### src/rtl/buzzer_sequencer_if.sv
// Request/config/tone bus between the UI controller and buzzer_sequencer.
interface buzzer_sequencer_if #(
    parameter int unsigned NUM_CH = 4,
    parameter int unsigned TONE_W = 16,
    parameter int unsigned DUR_W  = 27,
    parameter int unsigned REP_W  = 4
);
    localparam int unsigned CH_W = (NUM_CH > 1) ? $clog2(NUM_CH) : 1;

    logic [NUM_CH-1:0]        req;
    logic                     cancel;
    logic [NUM_CH*TONE_W-1:0] cfg_half_period;
    logic [NUM_CH*DUR_W-1:0]  cfg_on_time;
    logic [NUM_CH*DUR_W-1:0]  cfg_off_time;
    logic [NUM_CH*REP_W-1:0]  cfg_repeat;
    logic                     buzzer;
    logic                     busy;
    logic [CH_W-1:0]          active_ch;
    logic                     done;

    modport master (
        output req, cancel, cfg_half_period, cfg_on_time, cfg_off_time, cfg_repeat,
        input  buzzer, busy, active_ch, done
    );

    modport slave (
        input  req, cancel, cfg_half_period, cfg_on_time, cfg_off_time, cfg_repeat,
        output buzzer, busy, active_ch, done
    );
endinterface

### src/rtl/buzzer_sequencer.sv
// Multi-channel fixed-priority beep sequencer driving a piezo square wave.
// Define BUZZER_PREEMPT_EN to let a higher-priority request abort the playing pattern.
module buzzer_sequencer #(
    parameter int unsigned NUM_CH = 4,
    parameter int unsigned TONE_W = 16,
    parameter int unsigned DUR_W  = 27,
    parameter int unsigned REP_W  = 4
) (
    input  logic clk,
    input  logic reset,
    buzzer_sequencer_if.slave bus
);
    localparam int unsigned CH_W = (NUM_CH > 1) ? $clog2(NUM_CH) : 1;

    typedef enum logic [1:0] {ST_IDLE, ST_ON, ST_GAP} state_t;

    state_t             state;
    logic [NUM_CH-1:0]  pending;
    logic [TONE_W-1:0]  hp_q, tone_cnt;
    logic [DUR_W-1:0]   on_q, off_q, dur_cnt;
    logic [REP_W-1:0]   rep_q, burst_cnt;

    logic [NUM_CH-1:0]  cand_c;
    logic               win_vld_c;
    logic [CH_W-1:0]    win_idx_c;
    logic [TONE_W-1:0]  win_hp_c;
    logic [DUR_W-1:0]   win_on_c, win_off_c;
    logic [REP_W-1:0]   win_rep_c;
    logic               preempt_c;
    logic               grant_c;

    // Lowest-index candidate wins; its config is clamped before latching.
    always_comb begin
        cand_c    = pending | bus.req;
        win_vld_c = |cand_c;
        win_idx_c = '0;
        for (int i = NUM_CH - 1; i >= 0; i--) begin
            if (cand_c[i]) win_idx_c = CH_W'(i);
        end
        win_hp_c  = bus.cfg_half_period[win_idx_c * TONE_W +: TONE_W];
        win_on_c  = bus.cfg_on_time[win_idx_c * DUR_W +: DUR_W];
        win_off_c = bus.cfg_off_time[win_idx_c * DUR_W +: DUR_W];
        win_rep_c = bus.cfg_repeat[win_idx_c * REP_W +: REP_W];
        if (win_hp_c < TONE_W'(2)) win_hp_c = TONE_W'(2);
        if (win_on_c == '0)        win_on_c = DUR_W'(1);
        if (win_rep_c == '0)       win_rep_c = REP_W'(1);
    end

`ifdef BUZZER_PREEMPT_EN
    assign preempt_c = (state != ST_IDLE) && win_vld_c && (win_idx_c < bus.active_ch);
`else
    assign preempt_c = 1'b0;
`endif

    assign grant_c = ((state == ST_IDLE) && win_vld_c) || preempt_c;

    always_ff @(posedge clk) begin
        if (reset) begin
            state         <= ST_IDLE;
            pending       <= '0;
            hp_q          <= '0;
            on_q          <= '0;
            off_q         <= '0;
            rep_q         <= '0;
            tone_cnt      <= '0;
            dur_cnt       <= '0;
            burst_cnt     <= '0;
            bus.buzzer    <= 1'b0;
            bus.busy      <= 1'b0;
            bus.active_ch <= '0;
            bus.done      <= 1'b0;
        end else begin
            bus.done <= 1'b0;
            pending  <= pending | bus.req;
            if (bus.cancel) begin
                state      <= ST_IDLE;
                pending    <= '0;
                tone_cnt   <= '0;
                dur_cnt    <= '0;
                burst_cnt  <= '0;
                bus.buzzer <= 1'b0;
                bus.busy   <= 1'b0;
            end else if (grant_c) begin
                // An aborted channel goes back into pending and restarts from burst 1.
                pending       <= (cand_c & ~(NUM_CH'(1) << win_idx_c))
                               | (preempt_c ? (NUM_CH'(1) << bus.active_ch) : '0);
                hp_q          <= win_hp_c;
                on_q          <= win_on_c;
                off_q         <= win_off_c;
                rep_q         <= win_rep_c;
                tone_cnt      <= '0;
                dur_cnt       <= '0;
                burst_cnt     <= REP_W'(1);
                state         <= ST_ON;
                bus.busy      <= 1'b1;
                bus.buzzer    <= 1'b0;
                bus.active_ch <= win_idx_c;
            end else begin
                case (state)
                    ST_ON: begin
                        if (tone_cnt == hp_q - TONE_W'(1)) begin
                            tone_cnt   <= '0;
                            bus.buzzer <= ~bus.buzzer;
                        end else begin
                            tone_cnt <= tone_cnt + TONE_W'(1);
                        end
                        if (dur_cnt == on_q - DUR_W'(1)) begin
                            dur_cnt    <= '0;
                            tone_cnt   <= '0;
                            bus.buzzer <= 1'b0;
                            if (burst_cnt < rep_q) begin
                                if (off_q == '0) burst_cnt <= burst_cnt + REP_W'(1);
                                else             state     <= ST_GAP;
                            end else begin
                                state    <= ST_IDLE;
                                bus.busy <= 1'b0;
                                bus.done <= 1'b1;
                            end
                        end else begin
                            dur_cnt <= dur_cnt + DUR_W'(1);
                        end
                    end
                    ST_GAP: begin
                        bus.buzzer <= 1'b0;
                        tone_cnt   <= '0;
                        if (dur_cnt == off_q - DUR_W'(1)) begin
                            dur_cnt   <= '0;
                            burst_cnt <= burst_cnt + REP_W'(1);
                            state     <= ST_ON;
                        end else begin
                            dur_cnt <= dur_cnt + DUR_W'(1);
                        end
                    end
                    default: bus.buzzer <= 1'b0;
                endcase
            end
        end
    end
endmodule

### src/flat_wrapper.sv
// flat-port wrapper written by rule: the top's interface ports become plain ports
module buzzer_sequencer_flat 
#(
    parameter int unsigned NUM_CH = 4,
    parameter int unsigned TONE_W = 16,
    parameter int unsigned DUR_W  = 27,
    parameter int unsigned REP_W  = 4
)
  (clk, reset, bus_req, bus_cancel, bus_cfg_half_period, bus_cfg_on_time, bus_cfg_off_time, bus_cfg_repeat, bus_buzzer, bus_busy, bus_active_ch, bus_done);
  buzzer_sequencer_if #(.NUM_CH(NUM_CH), .TONE_W(TONE_W), .DUR_W(DUR_W), .REP_W(REP_W)) bus_i ();
  input  logic clk;
  input  logic reset;
  input wire logic [$bits(bus_i.req)-1:0] bus_req;
  input wire logic [$bits(bus_i.cancel)-1:0] bus_cancel;
  input wire logic [$bits(bus_i.cfg_half_period)-1:0] bus_cfg_half_period;
  input wire logic [$bits(bus_i.cfg_on_time)-1:0] bus_cfg_on_time;
  input wire logic [$bits(bus_i.cfg_off_time)-1:0] bus_cfg_off_time;
  input wire logic [$bits(bus_i.cfg_repeat)-1:0] bus_cfg_repeat;
  output wire logic [$bits(bus_i.buzzer)-1:0] bus_buzzer;
  output wire logic [$bits(bus_i.busy)-1:0] bus_busy;
  output wire logic [$bits(bus_i.active_ch)-1:0] bus_active_ch;
  output wire logic [$bits(bus_i.done)-1:0] bus_done;
  assign bus_i.req = bus_req;
  assign bus_i.cancel = bus_cancel;
  assign bus_i.cfg_half_period = bus_cfg_half_period;
  assign bus_i.cfg_on_time = bus_cfg_on_time;
  assign bus_i.cfg_off_time = bus_cfg_off_time;
  assign bus_i.cfg_repeat = bus_cfg_repeat;
  assign bus_buzzer = bus_i.buzzer;
  assign bus_busy = bus_i.busy;
  assign bus_active_ch = bus_i.active_ch;
  assign bus_done = bus_i.done;
  buzzer_sequencer #(.NUM_CH(NUM_CH), .TONE_W(TONE_W), .DUR_W(DUR_W), .REP_W(REP_W)) u_core (.clk(clk), .reset(reset), .bus(bus_i));
endmodule
### config.mk
export PLATFORM = ihp-sg13g2
export DESIGN_NAME = buzzer_sequencer_flat
export DESIGN_NICKNAME = d
export VERILOG_FILES = /design/src/rtl/buzzer_sequencer_if.sv /design/src/rtl/buzzer_sequencer.sv /design/src/flat_wrapper.sv
export SDC_FILE = /design/constraint.sdc
export NUM_CORES = 1
export LEC_CHECK = 0
export BUFFER_PORTS_ARGS = -buffer_cell sg13g2_buf_2
export CORE_UTILIZATION = 60
export CTS_CLUSTER_SIZE = 6
export DETAILED_ROUTE_END_ITERATION = 8
export PLACE_DENSITY = 0.9
export SLEW_MARGIN = 20
export SYNTH_ARGS = -nofsm -noshare
export SYNTH_HDL_FRONTEND = slang
export SYNTH_SLANG_ARGS = --single-unit
### constraint.sdc
create_clock -name clk -period 4.47 [get_ports clk]
set_input_delay 0.2235 -clock clk [delete_from_list [all_inputs] [get_ports clk]]
set_output_delay 0.2235 -clock clk [all_outputs]
set_load 0.01 [all_outputs]
==> metrics, run 1 <==
outcome finished with violations; failing checks max-fanout violations; Synth area leader dfrbpq_1; largest family of logic cells by synthesized area simple AND/OR/NAND/NOR gates; area of the multi-input gates 11300 sq um; crit path DAT 3.27 ns; Num CTS Buffers 49; initial antenna violation count 0; largest cells by area after synthesis dfrbpq_1 33%, mux2_1 7.3%, nor2_1 7.1%; FF+latch count, synth 132; WL Metal4 4320 um; Ports 308; max-fanout violation count 1; die height 214 um; Critical Path Start u_core.pending[2]; Fill cells 1336; CTS Root Cell buf_8; compound-cell area share of the yosys netlist 15.1%; YS warnings 1; RSZ-0062 raised after global routing no; Die Area 46000 sq um; Post-CTS Setup Bufs 0; worst min path class input pin to flip-flop; Well Taps 0; simple-gate portion of the synthesized area 28.0%; count leader, synth nor2_1; TritonCTS clock tree built; Period Utilization, post-route 67.6%; Power per Cell Area 160 nW/um^2; largest net degree at the start of global routing 17; Period minus WS final 3.02 ns; gpl congestion 0.661; final hold vios 0; sequential share of power 44.8%; area added between synthesis and finish 24.2%; Mean Syn Cell Area 14.1 sq um; core area 31800 sq um; VDD IR max 2.46 mV; Reg2Reg Depth 12; setup violators final 0; Metal3 WL post-DR 25000 um; fin nets 2114; overflow left after global routing 0; Final Util 75.4%; dpl hpwl 42700 um; clock power share 39.3%; Metal4 Use GR 0.933%; antenna viol nets, final 0; Hold Crit Depth 4; routed len/inst 30.4 um; clock skew 0.00907 ns; hold_buf cts 0; Rows 47; post_cts resized 0; PortBufs 307; WL final 55100 um; Synth top cells by count 189 x nor2_1, 132 x dfrbpq_1, 112 x buf_1, 87 x a21oi_1, 81 x nand2_1; Initial Util 60.7%; first-pass GRT wire length 82500 um; busiest grt layer Metal2; Psw 0.000836 W; Metal3 Use GR 25.0%; die width 214 um; Netlist cell types 36; Req. time, crit path 4.72 ns; Slew HR 83.1%; Final Max Tran Viols 0; multiplexer area fraction after synthesis 7.33%; Fmax achieved 331 MHz; WS Path Type flip-flop to flip-flop; Hold Crit Start bus_cancel; MaxCap Viol Count 0; Setup TNS 0 ns; CTS clk-pin slew, worst paths 0.03 ns; reported leakage power 661 nW; vias 11900; Main synth FF type dfrbpq_1; clk buf depth 3; CP startpoint kind flip-flop; drt first pass iters 5; part of the power in combinational logic 15.9%; Vias/cell 6.56; measured slew at the worst slew-check pin 0.425 ns; initial DRC count 1002; DRC 0; share of cells above drive strength 1 21.4%; XOR/XNOR Fraction of Synth Area 8.04%; Seq/Total Area, Yosys 33.5%; wire length on Metal2 25700 um; gr usage total 15.7%; share of Yosys cell area claimed by the top area cell type 33.5%; Net Sw Frac 21.7%; htree depth 5; area of the mapped netlist 19300 sq um; worst-skew pair later-pin latency 0.37 ns; vias in the first global route 11600; CP endpoint kind flip-flop; CTS Sinks 132; Sequential Area 6470 sq um; diode count 0; Metal2 Use GR 38.3%; Max FO, Critical Path 8; Synth Instances 1367; Reg-to-Reg Start u_core.pending[2]; P_int 0.00301 W
## metal layers
layer	vias to the layer above	share of wire, %
Metal2	5535	47
Metal4	5	7.8
Metal3	665	45
Metal5	-	0.040
Metal1	5682	-
## cells by family (layout without fill, tap and decap cells)
logic type | after synthesis | count (layout)
mux | 78 | 78
buf+inv | 189 | 504
flops | 132 | 132
other cells | 1 | 132
compound gates | 271 | 271
xor+xnor | 107 | 107
simple gates | 589 | 589
## stage by stage
step	cell area [sq um]	setup slack, ns	total power [W]	std cells	hold slack [ns]
final	24000	1.45	0.00385	1813	0.139
after detailed placement	22500	1.45	0.00231	1760	0.296
after global placement	22500	1.60	0.00228	1760	0.293
after floorplan	20300	2.45	0.00213	1498	0.278
after global routing	24000	1.27	0.00397	1813	0.137
after CTS	24000	1.53	0.00382	1813	0.119
## critical path, cell delays in order (launching register included)
cell      delay (ns)
dfrbpq_1        0.18
nor2_1          0.21
a21oi_1         0.29
nor2_1          0.38
buf_2           0.24
buf_1           0.22
buf_1           0.23
buf_1           0.20
buf_2           0.20
buf_1           0.26
mux2_1          0.22
a221oi_1        0.19
nor2_1          0.07
## power by group through the flow
stage                     clock network [W]  logic (W)  registers [W]
after floorplan                           0   0.000430        0.00170
after global placement                    0   0.000557        0.00173
after detailed placement                  0   0.000575        0.00173
after CTS                           0.00151   0.000591        0.00172
after global routing                0.00158   0.000661        0.00173
final                               0.00151   0.000611        0.00172
## worst paths after layout
check | to | slack (ns)
worst max-delay path | u_core.off_q[2] | 1.45
worst min-delay path | u_core.pending[1] | 0.14
worst max register to register | u_core.off_q[2] | 1.45
worst min register to register | u_core.bus.active_ch[1] | 0.30
## state kept, by name, summed over array words and instances (netlist names), 2 cells and up
signal and flops:
u_core.bus.active_ch 2, u_core.burst_cnt 4, u_core.hp_q 16, u_core.on_q 27, u_core.state 2, u_core.rep_q 4, u_core.tone_cnt 16, u_core.pending 4
u_core.dur_cnt 27, u_core.off_q 27
## final cells by class
cell class	instances	share of cell area [%]
Inverter	47	1.07
Tie cell	132	3.99
Timing Repair Buffer	404	14.6
Clock buffer	49	6.27
Clock inverter	4	0.0908
Multi-Input combinational cell	1045	47.0
Sequential cell	132	27.0
## layout by cell type, fill, tap and decap left out, types with 14 or more instances in the layout
cell type	count
nand2_1	81
or2_1	18
tiehi	132
nand4_1	31
and3_1	14
nor2_1	189
buf_8	33
buf_2	309
a221oi_1	55
xnor2_1	60
buf_16	16
a21oi_1	87
nand2b_1	16
nor3_1	45
and2_1	27
nor2_2	19
nand3_1	36
xor2_1	47
or4_1	16
inv_1	51
mux2_1	78
dfrbpq_1	132
a22oi_1	62
nor4_1	30
o21ai_1	55
buf_1	95
nor2b_1	18
No activity file was read; power rests on OpenSTA's default activity.
==> inputs of run 2 (changes only) <==
- ABC_AREA: default -> 1
- CORE_UTILIZATION: 60 -> 50
- PLACE_DENSITY: 0.9 -> 0.81
- clock period: 4.47 -> 2.5 ns (I/O delays scaled with it)
==> run 2 against run 1 <==
  * The flow finishes with violations (max-fanout violations, negative setup slack)
  * Design area rose by 6.7%
  * Die area rose by 9.8%
  * Clock power rose by 78%
  * Worst setup slack got worse by 1.8 ns
  * Combinational power rose by 75%
  * Hold slack got worse by 0.12 ns
  * Flip-flop and latch count did not move
  * Count of clock-buffer cells in the layout rose by 1
  * Register-to-register slack got worse by 1.8 ns
  * First-iteration DRC count fell by 24%
==> metrics, run 2 <==
Initial Util 51.4% (-9.3 points); initial DRC count 758 (-24%); Slew HR 80.3% (-2.8 points); area added between synthesis and finish 42.2%; Reg-to-Reg Start u_core.off_q[0]; RSZ-0062 raised after global routing yes; Netlist cell types 32 (-11%); CTS Sinks 132 (unchanged); Power per Cell Area 267 nW/um^2 (+66%); drt first pass iters 5 (unchanged); routed len/inst 24.2 um (-20%); final hold vios 0 (unchanged); flop2flop setup slack -0.37 ns (-1.82 ns); Well Taps 0 (unchanged); Synth top cells by count 242 x nand2_1, 171 x inv_1, 155 x nor2_1, 132 x dfrbpq_1, 113 x o21ai_1; max-fanout violation count 1 (unchanged); vias 12100 (+1.8%); CTS Root Cell buf_8; crit-path most repeated cell nor3_2; MaxCap Viol Count 0 (unchanged); largest cells by area after synthesis dfrbpq_1 36%, nand2_1 9.8%, nor2_1 6.3%; htree depth 5 (unchanged); Critical Path Sink u_core.burst_cnt[1]; WS Path Type flip-flop to flip-flop; Rows 49 (+4.3%); Reg2Reg Depth 23 (+11); largest registers u_core.dur_cnt (27), u_core.off_q (27), u_core.on_q (27); final setup margin -0.372 ns (-1.82 ns); share of cells above drive strength 1 25.5% (+4.1 points); Max FO, Critical Path 5 (-3); outcome finished with violations; commonest non-fill, non-tap cell in the layout buf_2; die width 225 um (+4.8%); Fmax achieved 348 MHz (+5.2%); count leader, synth nand2_1; overflow left after global routing 0 (unchanged); first-pass GRT wire length 77000 um (-6.7%); slowest library cell on the worst path nand4_1; measured slew at the worst slew-check pin 0.494 ns (+0.0697 ns); Critical Path Start u_core.off_q[0]; clock skew 0.00644 ns (-0.00263 ns); CP max stage delay 0.21 ns (-0.17 ns); Setup WS pre-CTS -0.267 ns (-1.72 ns); area of the mapped netlist 18000 sq um (-6.8%); initial antenna violation count 0 (unchanged); crit path DAT 3.12 ns (-0.15 ns); FF+latch count, synth 132 (unchanged); failing checks max-fanout violations, negative setup slack; commonest non-fill, non-tap cells in the layout 330 x buf_2, 223 x nand2_1, 216 x buf_1, 173 x inv_1, 146 x nor2_1; Final Max Tran Viols 0 (unchanged); Die Area 50500 sq um (+9.8%); Synth Instances 1439 (+5.3%); diode count 0 (unchanged); clk buf depth 3 (unchanged); Fill cells 1634 (+22%); Hold Crit Depth 3 (-1); Vias/cell 5.68 (-13%); DRC 0 (unchanged); gpl congestion 0.576 (-13%); YS warnings 1 (unchanged); Sequential Area 6470 sq um (about the same); hold slack 0.0159 ns (-0.123 ns); Period minus WS final 2.87 ns (-0.148 ns); CP endpoint kind flip-flop; Main synth FF type dfrbpq_1; core area 35000 sq um (+10%); PortBufs 307 (unchanged); dpl hpwl 40900 um (-4.3%); Design Power 0.00682 W (+77%); WL final 51600 um (-6.3%); worst-skew pair later-pin latency 0.37 ns (about the same); TritonCTS clock tree built; die height 225 um (+4.8%); Mean Syn Cell Area 12.5 sq um (-11%); area of the multi-input gates 10500 sq um (-7.2%); fin nets 2430 (+15%); Req. time, crit path 2.75 ns (-1.97 ns); reg-to-reg endpoint u_core.burst_cnt[1]; CTS clk-pin slew, worst paths 0.02 ns (about the same); Synth area leader dfrbpq_1; Period Utilization, post-route 115% (+47 points); reported leakage power 770 nW (+17%); vias in the first global route 11400 (-1.4%); largest net degree at the start of global routing 17 (unchanged); CP cell instances nor2_2 > nand4_1 > nor3_2 > nand4_1 > nor3_2 > nand4_1 > nor3_2 > buf_1 > nand3_1 > nor2_1 > nand2_1 > nand3_1 > nand2_1 > nor3_2 > nand3_1 > nor3_2 > nand3_1 > nand2_2 > nand4_1 > buf_4 > nand2_2 > nand2_2 > nor2_2; worst min path class input pin to flip-flop; Seq/Total Area, Yosys 35.9% (+2.4 points); VDD IR max 6.52 mV (+170%); Num CTS Buffers 49 (unchanged); CP startpoint kind flip-flop; share of Yosys cell area claimed by the top area cell type 35.9% (+2.4 points); setup violators final 51 (+51); antenna viol nets, final 0 (unchanged); gr usage total 12.9% (-2.8 points); Ports 308 (unchanged)
-- run 2: changes by cell type after synthesis, moves of 34 or more --
cell	change
nor2_1	-34
xor2_1	-35
o21ai_1	+58
inv_1	+124
buf_1	-50
nand3_1	+39
mux2_1	-57
nand2_1	+161
nand2b_1	+55
-- run 2: worst min path at each step --
stage / slack (ns) / start / endpoint
2_1_floorplan: 0.25 / bus_req[1] / u_core.pending[1]
3_3_place_gp: 0.30 / u_core.bus.busy / u_core.bus.busy
3_5_place_dp: 0.31 / u_core.bus.busy / u_core.bus.busy
4_1_cts: 0.0008 / bus_cfg_off_time[92] / u_core.off_q[11]
5_1_grt: 0.002 / bus_cfg_off_time[55] / u_core.off_q[1]
6_report: 0.02 / bus_cfg_off_time[81] / u_core.off_q[0]
-- run 2: cell families (layout without fill, tap and decap cells) --
logic type | count (synthesis) | after routing | synth area share, %
AO/OA/AOI/OAI | 270 | 270 | 15.3
XOR/XNOR | 62 | 62 | 5.00
buffers and inverters | 246 | 806 | 8.66
flip-flops | 132 | 132 | 35.9
multiplexers | 21 | 21 | 2.12
other | 1 | 132 | 0.0403
AND/OR/NAND/NOR | 707 | 707 | 33.0
-- run 2: report_power, final --
group | internal, W | total (W) | switching [W]
logic | 0.000487 | 0.00107 | 0.000582
clock network | 0.00190 | 0.00269 | 0.000787
registers | 0.00300 | 0.00306 | 0.0000625
-- run 2: metrics by stage --
stage | cell area, sq um | std cells | TNS (ns) | util (%)
finish | 25600 | 2130 | -13.42 | 73.0
global route | 25600 | 2130 | -25.46 | 73.0
CTS | 25200 | 2117 | -6.77 | 71.8
detailed placement | 23000 | 2036 | -7.77 | 65.6
global placement | 23000 | 2036 | -4.12 | 65.6
floorplan | 19100 | 1570 | -0.689 | -
-- run 2: area by class of cell --
class                           instances  area share (%)
Timing Repair Buffer                  574            20.2
Inverter                              178            3.86
Sequential cell                       132            25.3
Clock inverter                          4          0.0851
Multi-Input combinational cell       1060            40.9
Tie cell                              132            3.74
Clock buffer                           50            5.91
-- run 2: critical path: cells and delay by family (launching register included) --
kind / cells / cell delay, ns
AND/OR/NAND/NOR: 21 / 2.33
buffers and inverters: 2 / 0.24
flip-flops: 1 / 0.18
-- run 2: timing repair --
action                                 in CTS  in global routing
endpoints found under the hold margin       8                  1
pin swaps                                   6                 16
setup buffers                              17                 14
hold buffers                               10                  1
setup endpoints to repair                  47                 53
gates resized for setup                    43                 54
-- run 2: per-layer routing --
layer	global-route usage (%)	routed length, um
Metal3	17.9	19400
Metal5	0	57
Metal2	35.7	28900
Metal4	0.278	3300
==> inputs of run 3 (changes only) <==
- TNS_END_PERCENT: default -> 10
==> run 3 against run 2 <==
  * The run still ends with max-fanout violations, negative setup slack unresolved
  * Clock power about the same
  * Cell count fell by 1.7%
  * Utilization decreased by 2.5 points
  * Non-clock buffer count is 37 lower
  * Wire length fell by 3.2%
  * Critical path type unchanged
  * Fmax increased by 5.0%
  * Design area decreased by 3.5%
  * Highest routed layer unchanged
  * Largest cell class unchanged
  * Count of clock-buffer cells in the layout unchanged
  * Clock skew rose by 0.0018 ns
  * Critical endpoint is now u_core.dur_cnt[19]
  * Via count is 2.7% lower
==> metrics, run 3 (synthesis results as in run 2) <==
outcome finished with violations; largest net degree at the start of global routing 17 (unchanged); CP max stage delay 0.18 ns (-0.03 ns); Metal3 WL post-DR 20400 um (+5.6%); die width 225 um (unchanged); Slew HR 80.7% (+0.45 points); Largest delay share family, worst path simple AND/OR/NAND/NOR gates; reg-to-reg endpoint u_core.dur_cnt[19]; gpl congestion 0.615 (+6.8%); overflow left after global routing 0 (unchanged); measured slew at the worst slew-check pin 0.483 ns (-0.0114 ns); MaxCap Viol Count 0 (unchanged); drt first pass iters 5 (unchanged); Req. time, crit path 2.72 ns (-0.03 ns); VDD IR max 8.47 mV (+30%); initial antenna violation count 0 (unchanged); largest registers u_core.dur_cnt (27), u_core.off_q (27), u_core.on_q (27); RSZ-0062 raised after global routing yes; share of cells above drive strength 1 21.4% (-4.1 points); PortBufs 307 (unchanged); TritonCTS clock tree built; clk buf depth 3 (unchanged); WL Metal4 2850 um (-14%); Max FO, Critical Path 6 (+1); flop2flop setup slack -0.24 ns (+0.14 ns); area added between synthesis and finish 37.2%; first-pass GRT wire length 75600 um (-1.8%); core area 35000 sq um (unchanged); diode count 0 (unchanged); CP startpoint kind flip-flop; CP endpoint kind flip-flop; failing checks max-fanout violations, negative setup slack; crit path DAT 2.96 ns (-0.16 ns); clock skew 0.00819 ns (+0.00175 ns); worst-skew pair later-pin latency 0.37 ns (about the same); commonest non-fill, non-tap cells in the layout 319 x buf_2, 239 x nand2_1, 193 x buf_1, 175 x inv_1, 155 x nor2_1; slowest library cell on the worst path dfrbpq_1; Initial Util 51.4% (unchanged); Critical Path Start u_core.off_q[4]; worst min path class input pin to flip-flop; vias 11800 (-2.7%); final hold vios 0 (unchanged); WL final 49900 um (-3.2%); htree depth 5 (unchanged); Period Utilization, post-route 109% (-5.4 points); CP cell instances inv_1 > nand4_1 > nor3_2 > nand4_1 > nor3_2 > nand4_1 > nor3_2 > nand4_1 > nor3_2 > buf_1 > buf_1 > nand4_1 > buf_1 > nand2_1 > nand2_1 > xnor2_1 > nand3_1 > nand2_2 > nand3_1 > nand2_2 > buf_2 > nor3_1; die height 225 um (unchanged); WS Path Type flip-flop to flip-flop; fin area 24700 sq um (-3.5%); CTS clk-pin slew, worst paths 0.03 ns (about the same); Final Max Tran Viols 0 (unchanged); crit-path most repeated cell nand4_1; routed len/inst 23.9 um (-1.5%); initial DRC count 745 (-1.7%); Die Area 50500 sq um (unchanged); CP bufs+invs 5 (+3); Vias/cell 5.63 (-0.93%); Reg-to-Reg Start u_core.off_q[4]; Critical Path Sink u_core.dur_cnt[19]; dpl hpwl 40800 um (-0.11%); fin nets 2393 (-1.5%); Num CTS Buffers 49 (unchanged); commonest non-fill, non-tap cell in the layout buf_2; vias in the first global route 11200 (-1.7%); wire length on Metal2 26600 um (-7.9%); Well Taps 0 (unchanged); Ports 308 (unchanged); reported leakage power 802 nW (+4.2%); Rows 49 (unchanged); Power per Cell Area 275 nW/um^2 (+3.2%); Fmax achieved 365 MHz (+5.0%); max-fanout violation count 1 (unchanged); CTS Root Cell buf_8; gr usage total 12.8% (-0.19 points); setup violators final 52 (+2.0%); Design Power 0.00679 W (-0.42%); DRC 0 (unchanged); Period minus WS final 2.74 ns (-0.136 ns); DP Area 22700 sq um (-1.1%); final setup margin -0.236 ns (+0.136 ns); antenna viol nets, final 0 (unchanged); Levels on crit path 22 (-4.3%); Reg2Reg Depth 22 (-4.3%); CTS Sinks 132 (unchanged)
[run 3: how the worst min path moves through the flow]
stage | from | to | slack [ns] | cells after the start
2_1_floorplan | bus_req[1] | u_core.pending[1] | 0.25 | 2
3_3_place_gp | u_core.bus.busy | u_core.bus.busy | 0.30 | 2
3_5_place_dp | u_core.bus.busy | u_core.bus.busy | 0.30 | 2
4_1_cts | bus_req[2] | u_core.pending[3] | 0.001 | 3
5_1_grt | bus_cfg_off_time[32] | u_core.off_q[5] | 0.004 | 4
6_report | bus_cfg_off_time[33] | u_core.off_q[6] | 0.03 | 4
[run 3: layer usage]
metal   global-route usage (%)  part of all wire (%)
Metal5                       0                  0.11
Metal3                    18.8                    41
Metal2                    33.7                    53
Metal4                   0.252                   5.7
[run 3: area by class of cell]
cell class,count,area [sq um]
Sequential cell,132,6470
Tie cell,132,958
Clock buffer,50,1510
Multi-Input combinational cell,1060,10000
Timing Repair Buffer,537,4740
Clock inverter,4,21.8
Inverter,178,985
Fill cell,1741,10300
[run 3: tightest hold or removal path, delay by kind of cell]
kind | cells | cell delay, ns
buffers and inverters | 1 | 0.06
AOI/OAI and AO/OA | 1 | 0.06
and+or+nand+nor | 2 | 0.11
[run 3: repair_timing]
item	CTS	global route
resized for setup	6	8
pin swaps	3	4
setup buffers	4	4
hold buffers	13	5
endpoints found under the setup margin	52	55
endpoints found under the hold margin	8	4
[run 3: through the flow]
step	utilization, %	std cells	TNS (ns)	hold slack, ns	setup slack, ns
floorplan	-	1570	-0.874	0.254	-0.103
global placement	64.9	2013	-3.52	0.298	-0.119
detailed placement	64.9	2013	-8.73	0.298	-0.260
CTS	70.1	2084	-7.19	0.00148	-0.177
global route	70.5	2093	-22.75	0.00394	-0.530
finish	70.5	2093	-9.57	0.0310	-0.236
[run 3: power by group]
part | internal (W) | switching (W) | total [W]
sequential | 0.00300 | 0.0000627 | 0.00306
combinational | 0.000472 | 0.000557 | 0.00103
clock | 0.00190 | 0.000798 | 0.00270
total | 0.00537 | 0.00142 | 0.00679
